--- src/rtl/camera_pkg.sv ---
// Shared definitions for the camera control slice: SCCB field widths and
// the request-arbiter state encoding.
package camera_pkg;

    localparam int SCCB_ADDR_W = 8;
    localparam int SCCB_DATA_W = 8;

    localparam logic [1:0] STATE_IDLE      = 2'd0;
    localparam logic [1:0] STATE_ISSUE     = 2'd1;
    localparam logic [1:0] STATE_WAIT_BUSY = 2'd2;
    localparam logic [1:0] STATE_WAIT_DONE = 2'd3;

    typedef enum logic [1:0] {
        IDLE      = STATE_IDLE,
        ISSUE     = STATE_ISSUE,
        WAIT_BUSY = STATE_WAIT_BUSY,
        WAIT_DONE = STATE_WAIT_DONE
    } arb_state_t;

endpackage

--- src/rtl/sccb_request_arbiter_rr_pick.sv ---
// Combinational round-robin selector: first asserted request searching
// upward from last+1, wrapping modulo NUM_REQ.
module rr_pick #(
    parameter int NUM_REQ = 2,
    parameter int IDX_W   = $clog2(NUM_REQ)
) (
    input  logic [NUM_REQ-1:0] req,
    input  logic [IDX_W-1:0]   last,
    output logic [NUM_REQ-1:0] pick,
    output logic [IDX_W-1:0]   pick_idx
);

    logic [IDX_W-1:0] cand;

    // Walk from the farthest candidate to the nearest so the nearest hit wins.
    always_comb begin
        pick     = '0;
        pick_idx = '0;
        cand     = '0;
        for (int off = NUM_REQ; off >= 1; off--) begin
            cand = IDX_W'((int'(last) + off) % NUM_REQ);
            if (req[cand]) begin
                pick       = '0;
                pick[cand] = 1'b1;
                pick_idx   = cand;
            end
        end
    end

endmodule

--- src/rtl/sccb_request_arbiter.sv ---
// Round-robin arbiter sharing one SCCB write engine between NUM_REQ
// requesters, with a per-transaction watchdog.
module sccb_request_arbiter
    import camera_pkg::*;
#(
    parameter int NUM_REQ        = 2,
    parameter int TIMEOUT_CYCLES = 200000
) (
    input  logic                           clk,
    input  logic                           rst_n,
    input  logic                           clk_en,
    input  logic [NUM_REQ-1:0]             req,
    input  logic [NUM_REQ*SCCB_ADDR_W-1:0] req_addr,
    input  logic [NUM_REQ*SCCB_DATA_W-1:0] req_data,
    output logic [NUM_REQ-1:0]             ack,
    output logic                           ack_err,
    output logic [NUM_REQ-1:0]             grant,
    output logic                           busy,
    output logic                           timeout_sticky,
    input  logic                           sccb_ready,
    output logic                           sccb_start,
    output logic [SCCB_ADDR_W-1:0]         sccb_addr,
    output logic [SCCB_DATA_W-1:0]         sccb_data
);

    localparam int IDX_W = $clog2(NUM_REQ);
    localparam int WD_W  = $clog2(TIMEOUT_CYCLES + 1);
    localparam logic [WD_W-1:0] WD_LIMIT = WD_W'(TIMEOUT_CYCLES);

    arb_state_t             state;
    logic [IDX_W-1:0]       last;
    logic [IDX_W-1:0]       owner;
    logic [WD_W-1:0]        wd;
    logic [WD_W-1:0]        wd_next;
    logic [NUM_REQ-1:0]     pick;
    logic [IDX_W-1:0]       pick_idx;
    logic [SCCB_ADDR_W-1:0] sel_addr;
    logic [SCCB_DATA_W-1:0] sel_data;
    logic                   in_wait;
    logic                   done_ok;
    logic                   advance;
    logic                   abort;

    rr_pick #(
        .NUM_REQ (NUM_REQ),
        .IDX_W   (IDX_W)
    ) u_rr_pick (
        .req      (req),
        .last     (last),
        .pick     (pick),
        .pick_idx (pick_idx)
    );

    always_comb begin
        sel_addr = '0;
        sel_data = '0;
        for (int i = 0; i < NUM_REQ; i++) begin
            if (pick[i]) begin
                sel_addr = req_addr[i*SCCB_ADDR_W +: SCCB_ADDR_W];
                sel_data = req_data[i*SCCB_DATA_W +: SCCB_DATA_W];
            end
        end
    end

    // Watchdog saturates at the limit; normal completion beats a same-edge timeout.
    assign wd_next = (wd == WD_LIMIT) ? wd : wd + 1'b1;
    assign in_wait = (state == WAIT_BUSY) || (state == WAIT_DONE);
    assign done_ok = (state == WAIT_DONE) && sccb_ready;
    assign advance = (state == WAIT_BUSY) && !sccb_ready;
    assign abort   = in_wait && !done_ok && !advance && (wd_next == WD_LIMIT);

    always_ff @(posedge clk or negedge rst_n) begin
        if (!rst_n) begin
            state          <= IDLE;
            last           <= IDX_W'(NUM_REQ - 1);
            owner          <= '0;
            wd             <= '0;
            grant          <= '0;
            ack            <= '0;
            ack_err        <= 1'b0;
            busy           <= 1'b0;
            timeout_sticky <= 1'b0;
            sccb_start     <= 1'b0;
            sccb_addr      <= '0;
            sccb_data      <= '0;
        end else if (clk_en) begin
            ack        <= '0;
            ack_err    <= 1'b0;
            sccb_start <= 1'b0;
            unique case (state)
                IDLE: begin
                    if (|req && sccb_ready) begin
                        grant     <= pick;
                        owner     <= pick_idx;
                        sccb_addr <= sel_addr;
                        sccb_data <= sel_data;
                        busy      <= 1'b1;
                        state     <= ISSUE;
                    end
                end
                ISSUE: begin
                    sccb_start <= 1'b1;
                    wd         <= '0;
                    state      <= WAIT_BUSY;
                end
                WAIT_BUSY, WAIT_DONE: begin
                    if (done_ok || abort) begin
                        ack     <= grant;
                        ack_err <= abort;
                        last    <= owner;
                        grant   <= '0;
                        busy    <= 1'b0;
                        state   <= IDLE;
                        if (abort) begin
                            timeout_sticky <= 1'b1;
                        end
                    end else begin
                        wd <= wd_next;
                        if (advance) begin
                            state <= WAIT_DONE;
                        end
                    end
                end
            endcase
        end
    end

endmodule
--- config.mk ---
export PLATFORM = asap7
export DESIGN_NAME = sccb_request_arbiter
export DESIGN_NICKNAME = d
export VERILOG_FILES = /design/src/rtl/camera_pkg.sv /design/src/rtl/sccb_request_arbiter_rr_pick.sv /design/src/rtl/sccb_request_arbiter.sv
export SDC_FILE = /design/constraint.sdc
export NUM_CORES = 1
export LEC_CHECK = 0
export BUFFER_PORTS_ARGS = -buffer_cell BUFx4_ASAP7_75t_R
export CORE_ASPECT_RATIO = 1.25
export CORE_MARGIN = 1
export CORE_UTILIZATION = 51
export CORNER = BC
export DETAILED_ROUTE_END_ITERATION = 8
export GPL_TIMING_DRIVEN = 0
export PLACE_DENSITY = 0.81
export SYNTH_ARGS = -nofsm -noshare
export SYNTH_HDL_FRONTEND = slang
export SYNTH_SLANG_ARGS = --single-unit
--- constraint.sdc ---
# times in ps, capacitances in fF
create_clock -name clk -period 290 [get_ports clk]
set_input_delay 43.5 -clock clk [delete_from_list [all_inputs] [get_ports clk]]
set_output_delay 43.5 -clock clk [all_outputs]
set_load 5 [all_outputs]
# Yosys cells after proc, flatten, opt, wreduce, memory -nomap -nowiden
# Cells that the tools add are included.
# op_classes
addsub	3
multipliers	0
n_div	0
order_cmp	4
n_eq_ne	9
shift	0
mux	34
n_bitwise	0
reduce_logical	24
# ops
op	n
$eq A18 B18 Y1 const B	2
$mux W18	2
$pmux W18 S2	1
$mux W8	4
$add A18 B1 Y18 const B	1
$mux W2	9
$mux W1	13
$reduce_and A3 Y1	4
$logic_and A1 B1 Y1	8
$reduce_and A4 Y1	2
$ne A2 B2 Y1 const B	3
$pmux W2 S3	1
$eq A2 B2 Y1 const B	2
$lt A1 B2 Y1 const B	2
$pmux W2 S2	1
$reduce_bool A2 Y1	2
$reduce_or A2 Y1	2
$logic_not A1 Y1	3
$ne A3 B3 Y1 const B	1
$add A1 B1 Y1 const B	2
$demux W1 S1	2
$eq A2 B1 Y1 const B	1
$ge A1 B1 Y1 const B	2
$logic_not A2 Y1	1
2 further kinds	3
# word_totals
register_bits	46
latch_bits	0
mem_bits_rw	0
romBits	0
input_bits	38
mem_count	0

# Depth between registers and ports, before layout
# Gate-level depths: netlist of the first run.
# depth
word_depth	9
mapped_depth	10
depth_no_buf	7

# By module
# From an unflattened synthesis of the first run, not the netlist that was laid out.
# hier_totals
hier_cells	278
area_unflattened_um2	40.255
# modules_own_cells
mod	instances	cells_each	area_each_um2	seq_area_each_um2
sccb_request_arbiter	1	274	39.905	17.438
rr_pick	1	4	0.350	0.000

# Worst setup path after synthesis of the first run
# No wires, ideal clock.
# synth_path
kind	register -> register
start	register wd[4]
end	register wd[5]
setup_ps	15.4
arrival_ps	285.8
t_required_ps	274.6
path_slack_ps	-11.3
stages_incl_launch_ff	10
path_buffers	2
cell_sequence	DFFASRHQNx1 OR4x2 OR4x1 BUFx6f XNOR2x1 OR5x1 OR4x2 BUFx6f OA211x2 OAI22x1
# synth_between
elab_chain_len	7
word_cells_on_any_way	10
cone_classes	add/sub (1); eq/ne (3); mux (3); reduce/logical (3)
# synth_rtl
element	line_no	rtl
start, declared	sccb_request_arbiter.sv:33	logic [WD_W-1:0] wd;
start signal, assigned	sccb_request_arbiter.sv:118	wd <= wd_next;
$add A18 B1 Y18 or $eq A18 B18 Y1 (tied branches)	sccb_request_arbiter.sv:66	assign wd_next = (wd == WD_LIMIT) ? wd : wd + 1'b1;
$mux W18 *	sccb_request_arbiter.sv:66	
$eq A18 B18 Y1	sccb_request_arbiter.sv:70	assign abort = in_wait && !done_ok && !advance && (wd_next == WD_LIMIT);
$logic_and A1 B1 Y1	sccb_request_arbiter.sv:70	
$logic_or A1 B1 Y1	sccb_request_arbiter.sv:107	if (done_ok || abort) begin
$ne A2 B2 Y1 (no source line)	--	
$reduce_and A3 Y1 (no source line)	--	
# Every way passes the cells marked *; elsewhere a longest branch is shown, timed or not. The select of a mux whose other input is x is not followed.
# A chain may end at the register's enable or synchronous reset.

# Worst setup path in the final report of the first run
# layout_path
start	register wd[5]
end	register wd[6]
# The elaborated chain is that of the path after synthesis.

==> flow_metrics.tcl, run 1 <==
set metrics [dict create \
    hold_class "input pin to async pin" \
    worst_slew_pin_slew_ps 122 \
    worstSetupEndpointType "register" \
    grt_use_total_pct 9.41 \
    path_buf_inv 1 \
    r2r_end "wd[6]" \
    cts_made_buffers 5 \
    cts_buffer_depth 2 \
    path_class "register to register" \
    htreeDepth 2 \
    design.core.area_um2 76.6 \
    ys_types 36 \
    worst-path-max-fanout 7 \
    pin_count 62 \
    slew_headroom_pct 61.8 \
    crit_end "wd[6]" \
    start_util_pct 52.1 \
    cts.sinks 46 \
    grt_pass1_vias 2981 \
    setup_ws_ps -7.38 \
    ys_warn_count 1 \
    ys_ff_latch 46 \
    fin_crit_sh_pct 103 \
    crit_path_start_kind "register" \
    crit_family "simple AND/OR/NAND/NOR gates" \
    synth_adder_area_share_pct 0 \
    drive_gt1_share_pct 35.5 \
    ys_seq_area_share_pct 43.7 \
    crit_path_frequent_cell "OR4x2" \
    reg2reg_slack_ps -7 \
    clk_latency_ps 42 \
    critPathLaunch "wd[5]" \
    diodes 0 \
    placed_cells 463 \
    drtAntennaViolNets 0 \
    die-area_um2 118 \
    synth_simple_gate_area_share_pct 23.3 \
    drtIter0Drc 123 \
    hpwl_um 646 \
    grt_setup_unrepaired "true" \
    netlist_instances 286 \
    final_nets 454 \
    finClkSkew_ps 4.61 \
    violations "negative setup slack" \
    synthXorXnorAreaFrac_pct 1.64 \
    cpPeakStageDelay_ps 49 \
    num_rows 36 \
    r2r_cells 8 \
    grt_pass1_wl_um 1430 \
    synthToLayoutAreaGrowth_pct 32.1 \
    cp_num_cells 8 \
    setup_tns_ps -55.2 \
    status "finished with violations" \
    synth.cell_area_um2 39.9 \
    power_leakage_nw 28.2 \
    setup-violations-final 16 \
    grt.overflow.total 0 \
    grt_max_degree 47 \
    cpMaxStageDelayCell "DFFASRHQNx1" \
    cts-root-buf "BUFx2" \
    die_w_um 9.91 \
    finalNonFillerCells 489 \
    cts.reportedPaths.clkPinSlew_ps 32 \
    timing.hold.ws_ps 1.98 \
    maxSlewViolCount 0 \
    reg2reg_from "wd[5]" \
    period_minus_slack_ps 297 \
    holdBufCountCts 0 \
    port_buffers 60 \
    wire_per_inst_um 1.84 \
    synth_comb_area_leader "simple AND/OR/NAND/NOR gates" \
    drc 0 \
    num-fill-cells 399 \
    synth_ff_type "DFFASRHQNx1" \
    drv_cap 0 \
    powerDensity_nw_per_um2 20000 \
    via_per_inst 6.70 \
    crit_chain "OR4x2, OR4x1, XNOR2x1, OR5x1, OR4x2, NAND2x2, BUFx6f, AO221x1" \
    first_pass_iters 4 \
    syn_area_per_cell_um2 0.140 \
    synthArstFlopShare_pct 100 \
    cts_tree "built" \
    routed_wl_um 902 \
    hold_viol_final 0 \
    die_h_um 11.9 \
    fmax_ghz 3.36 \
    arrival_ps 326 \
    via_count 3277 \
    gp_congestion 0.528 \
    critPathRequiredTime_ps 318 \
    ir_drop_mv 4.57 \
    synth_compound_gate_area_share_pct 20.9 \
]
==> state kept, by name, indices dropped and copies added, names as in the netlist, 2 cells and up <==
register and count:
grant 2, sccb_data 8, ack 2, sccb_addr 8, state 2, wd 18
==> per-layer routing <==
metal	track usage [%]	routed length, um	vias up
M3	20.7	461	248
M1	-	-	1227
M5	2.29	34	0
M6	0	0	0
M7	0	0	-
M2	20.5	298	1772
M4	2.31	107	30
==> worst min path at each step <==
stage	startpoint	cells past startpoint	slack (ps)	endpoint
after floorplan	rst_n	0	18	last
after global placement	busy	1	38	busy
after detailed placement	busy	1	39	busy
after CTS	rst_n	1	12	wd[6]
after global routing	rst_n	1	5	wd[6]
final	rst_n	1	2	wd[7]
==> synthesized netlist by cell type (2+ instances only) <==
cell,count,area share [%]
DFFASRHQNx1,46,44
XNOR2x2,2,0.80
OA21x2,6,1.5
OAI21x1,3,0.88
OR5x1,5,1.5
OR4x1,6,1.5
OAI22x1,6,2.2
OA211x2,7,2.0
AOI21x1,3,0.88
AND2x2,5,1.1
BUFx2,15,2.7
AND3x1,29,6.4
AND4x2,4,1.2
BUFx6f,4,1.5
AND4x1,2,0.51
OR2x2,6,1.3
AND5x1,4,1.2
OR3x1,12,2.6
NOR2x1,11,2.4
NAND2x1,3,0.66
INVx1,53,5.8
OR4x2,4,1.2
NOR3x1,2,0.80
AO21x1,14,3.1
AO221x1,23,8.4
==> power by group <==
group | internal, mW | switching (mW)
clock network | 0.0523 | 0.0828
logic | 0.273 | 0.309
registers | 0.297 | 0.0410
==> logic make-up after synthesis <==
group	count (synthesis)
flops	46
simple gates	96
compound gates	66
buf+inv	73
xor+xnor	4
other cells	1
==> per-stage QoR <==
step / power [mW] / area, um^2 / setup slack, ps / utilization [%]
floorplan: 0.747 / 41.9 / -6.53 / -
global placement: 0.891 / 50.1 / -22.3 / 65.4
detailed placement: 0.895 / 50.1 / -23.9 / 65.4
CTS: 1.06 / 52.4 / -18.4 / 68.4
global route: 1.09 / 52.8 / -14.5 / 68.8
finish: 1.06 / 52.8 / -7.38 / 68.8
==> area by class of cell <==
class                   count  area [um^2]  share of cell area, %
inverters                  53         2.32                   4.39
multi-input cells         166         18.4                   34.9
clock buffers               6        0.598                   1.13
flip-flops and latches     46         17.4                   33.1
well taps                  72         2.10                   3.98
clock inverters             2        0.175                  0.332
plain buffers              17         1.40                   2.65
tie cells                  46         2.01                   3.81
repair buffers             81         8.31                   15.8
==> what timing repair did <==
action	4_1_cts	5_1_grt
endpoints found under the setup margin	25	26
pin swaps	11	12
resized for setup	5	3
setup buffers	13	7
cloned	1	0
==> placed cells by master, fill, tap and decap left out, drive strengths merged, types with 5 or more instances in the layout <==
| cell | synthesis | final |
|---|---|---|
| BUF | 20 | 104 |
| INV | 53 | 55 |
| DFFASRHQN | 46 | 46 |
| TIEHI | 1 | 46 |
| AND3 | 29 | 29 |
| AO221 | 23 | 23 |
| AO21 | 14 | 14 |
| OR3 | 12 | 12 |
| NOR2 | 11 | 11 |
| OR4 | 10 | 10 |
| OA211 | 7 | 7 |
| OR2 | 7 | 7 |
| OA21 | 6 | 6 |
| OAI22 | 6 | 6 |
| AND4 | 6 | 6 |
| OR5 | 5 | 5 |
| AND2 | 5 | 5 |
Power figures use the tool's default switching activity.
==> run 2, diff against run 1 <==
CORE_UTILIZATION = 55   (was 51)
PLACE_DENSITY = 0.83   (was 0.81)
clock period = 370 ps   (was 290 ps; I/O delays follow)
==> run 2 against run 1 <==
Against the previous run: the flow now finishes without violations; first-iteration DRC count decreased by 8.9%; worst hold slack gained 13 ps; non-clock buffer count decreased by 18; critical path depth up 1; power shrank 26%.
==> flow_metrics.tcl, run 2 (synthesized netlist as in run 1, its figures left out) <==
set metrics [dict create \
    status "complete, no violations" \
    grt.overflow.total 0 \
    setup-violations-final 0 \
    hold_class "input pin to async pin" \
    switchingPower_uw 329 \
    power_leakage_nw 25.2 \
    use_m4_pct 2.62 \
    wl_m2_um 269 \
    cts-root-buf "BUFx2" \
    cts_made_buffers 5 \
    m3_length_um 463 \
    maxSlewViolCount 0 \
    die-area_um2 111 \
    num_rows 34 \
    grt_most_used_layer "M3" \
    cts.sinks 46 \
    die_w_um 9.62 \
    layout_common_cells "BUFx4, INVx1, DFFASRHQNx1, TIEHIx1, AND3x1" \
    final_nets 436 \
    clk_latency_ps 41 \
    internal_power_uw 453 \
    largest-register "wd" \
    seqPwrFrac_pct 34.6 \
    htreeDepth 2 \
    ir_drop_mv 3.62 \
    worst_slew_pin_slew_ps 126 \
    period_minus_slack_ps 327 \
    critPathRequiredTime_ps 398 \
    drive_gt1_share_pct 31.9 \
    hpwl_um 652 \
    pin_count 62 \
    grt_setup_unrepaired "false" \
    diodes 0 \
    arrival_ps 355 \
    fmax_ghz 3.06 \
    m4_length_um 102 \
    drv_cap 0 \
    wire_per_inst_um 1.86 \
    powerDensity_nw_per_um2 15500 \
    finClkSkew_ps 4.46 \
    reg_top3 "wd: 18 flops, sccb_addr: 8 flops, sccb_data: 8 flops" \
    slew_headroom_pct 60.6 \
    r2r_cells 9 \
    gp_congestion 0.527 \
    die_h_um 11.5 \
    hold_viol_final 0 \
    routed_wl_um 865 \
    pwr-share-clk_pct 10.7 \
    power_frac_comb_pct 54.7 \
    path_class "register to register" \
    worst-path-max-fanout 10 \
    synthToLayoutAreaGrowth_pct 26.6 \
    via_count 3156 \
    holdBufCountCts 0 \
    postCtsSetupBuffers 0 \
    cts_buffer_depth 2 \
    start_util_pct 57.5 \
    use_m3_pct 21.5 \
    grt_use_m2_pct 20.9 \
    grt_pass1_wl_um 1400 \
    swShare_pct 42.1 \
    largest_register_ffs 18 \
    cts_tree "built" \
    cts_resized 0 \
    crit_path_start_kind "register" \
    fin_crit_sh_pct 88.4 \
    drtIter0Drc 112 \
    grt_max_degree 47 \
    setup_tns_ps 0 \
    design.core.area_um2 69.4 \
    grt_pass1_vias 2881 \
    drc 0 \
    timing.hold.ws_ps 14.6 \
    worstSetupEndpointType "register" \
    drtAntennaViolNets 0 \
    cts.reportedPaths.clkPinSlew_ps 30 \
    first_pass_iters 4 \
    port_buffers 60 \
    via_per_inst 6.77 \
    final_common_cell "BUFx4" \
    grt_use_total_pct 9.80 \
]
==> run 2: changes by cell type in the layout (fill, tap and decap cells not counted), sizes merged <==
| cell | delta |
|---|---|
| BUF | -18 |
| INV | -1 |
==> run 2: power by group through the flow <==
stage / clock, mW / combinational [mW] / sequential [mW]
floorplan: 0 / 0.313 / 0.272
global placement: 0 / 0.423 / 0.275
detailed placement: 0 / 0.426 / 0.276
CTS: 0.0844 / 0.428 / 0.271
global route: 0.0898 / 0.443 / 0.274
finish: 0.0838 / 0.428 / 0.271
==> run 2: per-layer routing <==
metal	part of all wire [%]	vias to the layer above
M1	-	1190
M5	3.4	0
M2	31	1709
M3	54	219
M4	12	38
M6	0	0
M7	0	-
==> run 2: final cells by class <==
cell class / instances / area (um^2)
sequential: 46 / 17.4
inverter: 53 / 2.32
clock inverter: 1 / 0.0875
buffer: 20 / 1.79
multi-input combinational: 166 / 18.3
timing repair buffer: 60 / 6.12
tap: 68 / 1.98
fill: 390 / 18.9
tie: 46 / 2.01
clock buffer: 6 / 0.437
==> run 2: per-stage QoR <==
| stage | area [um^2] | power [mW] | instances | setup WS [ps] | util (%) |
|---|---|---|---|---|---|
| final | 50.5 | 0.782 | 466 | 43.0 | 72.8 |
| after global routing | 50.5 | 0.807 | 466 | 35.6 | 72.8 |
| after CTS | 50.5 | 0.783 | 466 | 47.4 | 72.8 |
| after detailed placement | 50.0 | 0.702 | 459 | 53.0 | 72.0 |
| after global placement | 50.0 | 0.698 | 459 | 53.2 | 72.0 |
| after floorplan | 41.9 | 0.585 | 331 | 68.7 | - |
==> run 2: final timing paths <==
check / from / end / slack, ps
hold reg to reg: ack[1] / ack[1] / 39
min in group clk: clk_en / ack[1] / 28
setup / recovery: wd[4] / wd[13] / 43
max in group asynchronous: rst_n / last / 291
hold / removal: rst_n / wd[8] / 15
setup reg to reg: wd[4] / wd[13] / 43
==> run 2: worst max-delay path, stage by stage, from the launching register on <==
cell and delay, ps:
DFFASRHQNx1 60, OR4x2 45, OR4x1 30, BUFx6f 17
XNOR2x1 17, OR5x1 36, OR4x2 43, NAND2x2 24
BUFx6f 21, AO21x1 15
==> run 3, diff against run 2 <==
CELL_PAD_IN_SITES_DETAIL_PLACEMENT = 1   (was default)
CELL_PAD_IN_SITES_GLOBAL_PLACEMENT = 2   (was default)
CORE_UTILIZATION = 33   (was 55)
PLACE_DENSITY = 0.8   (was 0.83)
clock period = 275 ps   (was 370 ps; I/O delays follow)
==> run 3 against run 2 <==
Against the previous run: largest power group unchanged; power grew 43%; register-to-register slack worse by 66 ps; die area rose by 53%; first-iteration DRC count is 38% lower; largest cell class unchanged; clock power up 71%; the flow now finishes with violations (negative setup slack); core utilization fell by 28 points; critical endpoint is now ack[1]; critical path type unchanged; via count is 4.1% higher.
==> flow_metrics.tcl, run 3 (synthesized netlist as in run 1, its figures left out) <==
set metrics [dict create \
    status "finished with violations" \
    violations "negative setup slack" \
    power_leakage_nw 27.3 \
    cts_buffer_depth 2 \
    grt_pass1_vias 3127 \
    holdBufCountCts 0 \
    reg2reg_from "wd[3]" \
    finClkSkew_ps 2.91 \
    slew_headroom_pct 72.9 \
    layout_common_cells "BUFx4, INVx1, DFFASRHQNx1, TIEHIx1, AND3x1" \
    htreeDepth 2 \
    critPathRequiredTime_ps 305 \
    die-area_um2 169 \
    m4_length_um 83 \
    worstSetupEndpointType "register" \
    hold_viol_final 0 \
    die_w_um 11.8 \
    drtAntennaViolNets 0 \
    gp_congestion 0.513 \
    via_per_inst 6.50 \
    synthToLayoutAreaGrowth_pct 32.7 \
    drc 0 \
    via_count 3285 \
    setup-violations-final 25 \
    ir_drop_mv 4.99 \
    fmax_ghz 3.36 \
    hpwl_um 735 \
    die_h_um 14.3 \
    reg_top3 "wd: 18 flops, sccb_addr: 8 flops, sccb_data: 8 flops" \
    hold_class "input pin to async pin" \
    finalInstanceArea_um2 53.0 \
    p_total_mw 1.12 \
    placed_area_um2 50.7 \
    drtIter0Drc 69 \
    cts_made_buffers 5 \
    wl_m2_um 407 \
    clk_latency_ps 44 \
    largest_register_ffs 18 \
    cts.reportedPaths.clkPinSlew_ps 21 \
    num-fill-cells 783 \
    routed_wl_um 1050 \
    num_rows 45 \
    path_class "register to register" \
    pre_cts_ws_ps -42.4 \
    worst_slew_pin_slew_ps 86.8 \
    design.core.area_um2 119 \
    grt_max_degree 47 \
    powerDensity_nw_per_um2 21100 \
    port_buffers 60 \
    cts_tree "built" \
    grt_setup_unrepaired "true" \
    drive_gt1_share_pct 35.2 \
    cts.sinks 46 \
    first_pass_iters 4 \
    largest-register "wd" \
    grt.overflow.total 0 \
    period_minus_slack_ps 298 \
    crit_path_start_kind "register" \
    diodes 0 \
    maxSlewViolCount 0 \
    cts-root-buf "BUFx4" \
    arrival_ps 328 \
    m3_length_um 534 \
    grt_pass1_wl_um 1650 \
    fin_crit_sh_pct 108 \
    worst-path-max-fanout 7 \
    setup_ws_ps -22.8 \
    grt_use_total_pct 7.53 \
    final_common_cell "BUFx4" \
    final_nets 452 \
    start_util_pct 33.6 \
    wire_per_inst_um 2.07 \
    drv_cap 0 \
    pin_count 62 \
    critPathLaunch "wd[3]" \
    final_util_pct 44.6 \
]
==> run 3: final cells by class <==
type                       count  area [um^2]  area share, %
tap                           90         2.62           4.96
timing repair buffer          77         7.65           14.5
multi-input combinational    167         18.6           35.2
clock buffer                   6        0.583           1.10
buffer                        18         1.55           2.92
inverter                      53         2.32           4.38
sequential                    46         17.4           32.9
clock inverter                 2        0.160          0.303
tie                           46         2.01           3.80
==> run 3: final timing paths <==
check | end | slack [ps] | depth (start not counted)
hold reg to reg | busy | 38 | 1
setup / recovery | ack[1] | -23 | 9
setup reg to reg | ack[1] | -23 | 9
min in group clk | ack[0] | 13 | 2
max in group asynchronous | last | 225 | 1
hold / removal | sccb_data[7] | 11 | 1
==> run 3: stage by stage <==
stage / hold slack, ps / TNS, ps / instances
after floorplan: 15.5 / -259 / 331
after detailed placement: 38.6 / -771 / 481
after CTS: 10.6 / -727 / 504
after global placement: 38.3 / -780 / 481
final: 10.8 / -451 / 505
after global routing: 10.4 / -577 / 505
==> run 3: per-layer routing <==
metal  GRT usage (%)  vias up  part of all wire [%]
M5              1.60        0                   2.0
M7                 0        -                     0
M2              16.5     1880                    39
M4              2.10       26                   7.9
M3              16.2      155                    51
M6                 0        0                     0
M1                 -     1224                     -
==> run 3: power breakdown <==
part	internal (mW)	switching [mW]
Combinational	0.284	0.331
Sequential	0.313	0.0448
Clock	0.0529	0.0902
==> run 3: timing repair <==
action	4_1_cts	5_1_grt
pin swaps	10	7
setup endpoints to repair	26	28
setup buffers	13	3
cloned	2	0
resized for setup	1	3
==> run 3: worst max-delay path, cell delays in order (launching register included) <==
cell and delay, ps:
DFFASRHQNx1 48, OR4x2 41, OR4x1 31, BUFx6f 15
XNOR2x1 16, OR5x1 33, OR4x2 43, BUFx3 19
AO21x2 23, OAI22x1 12
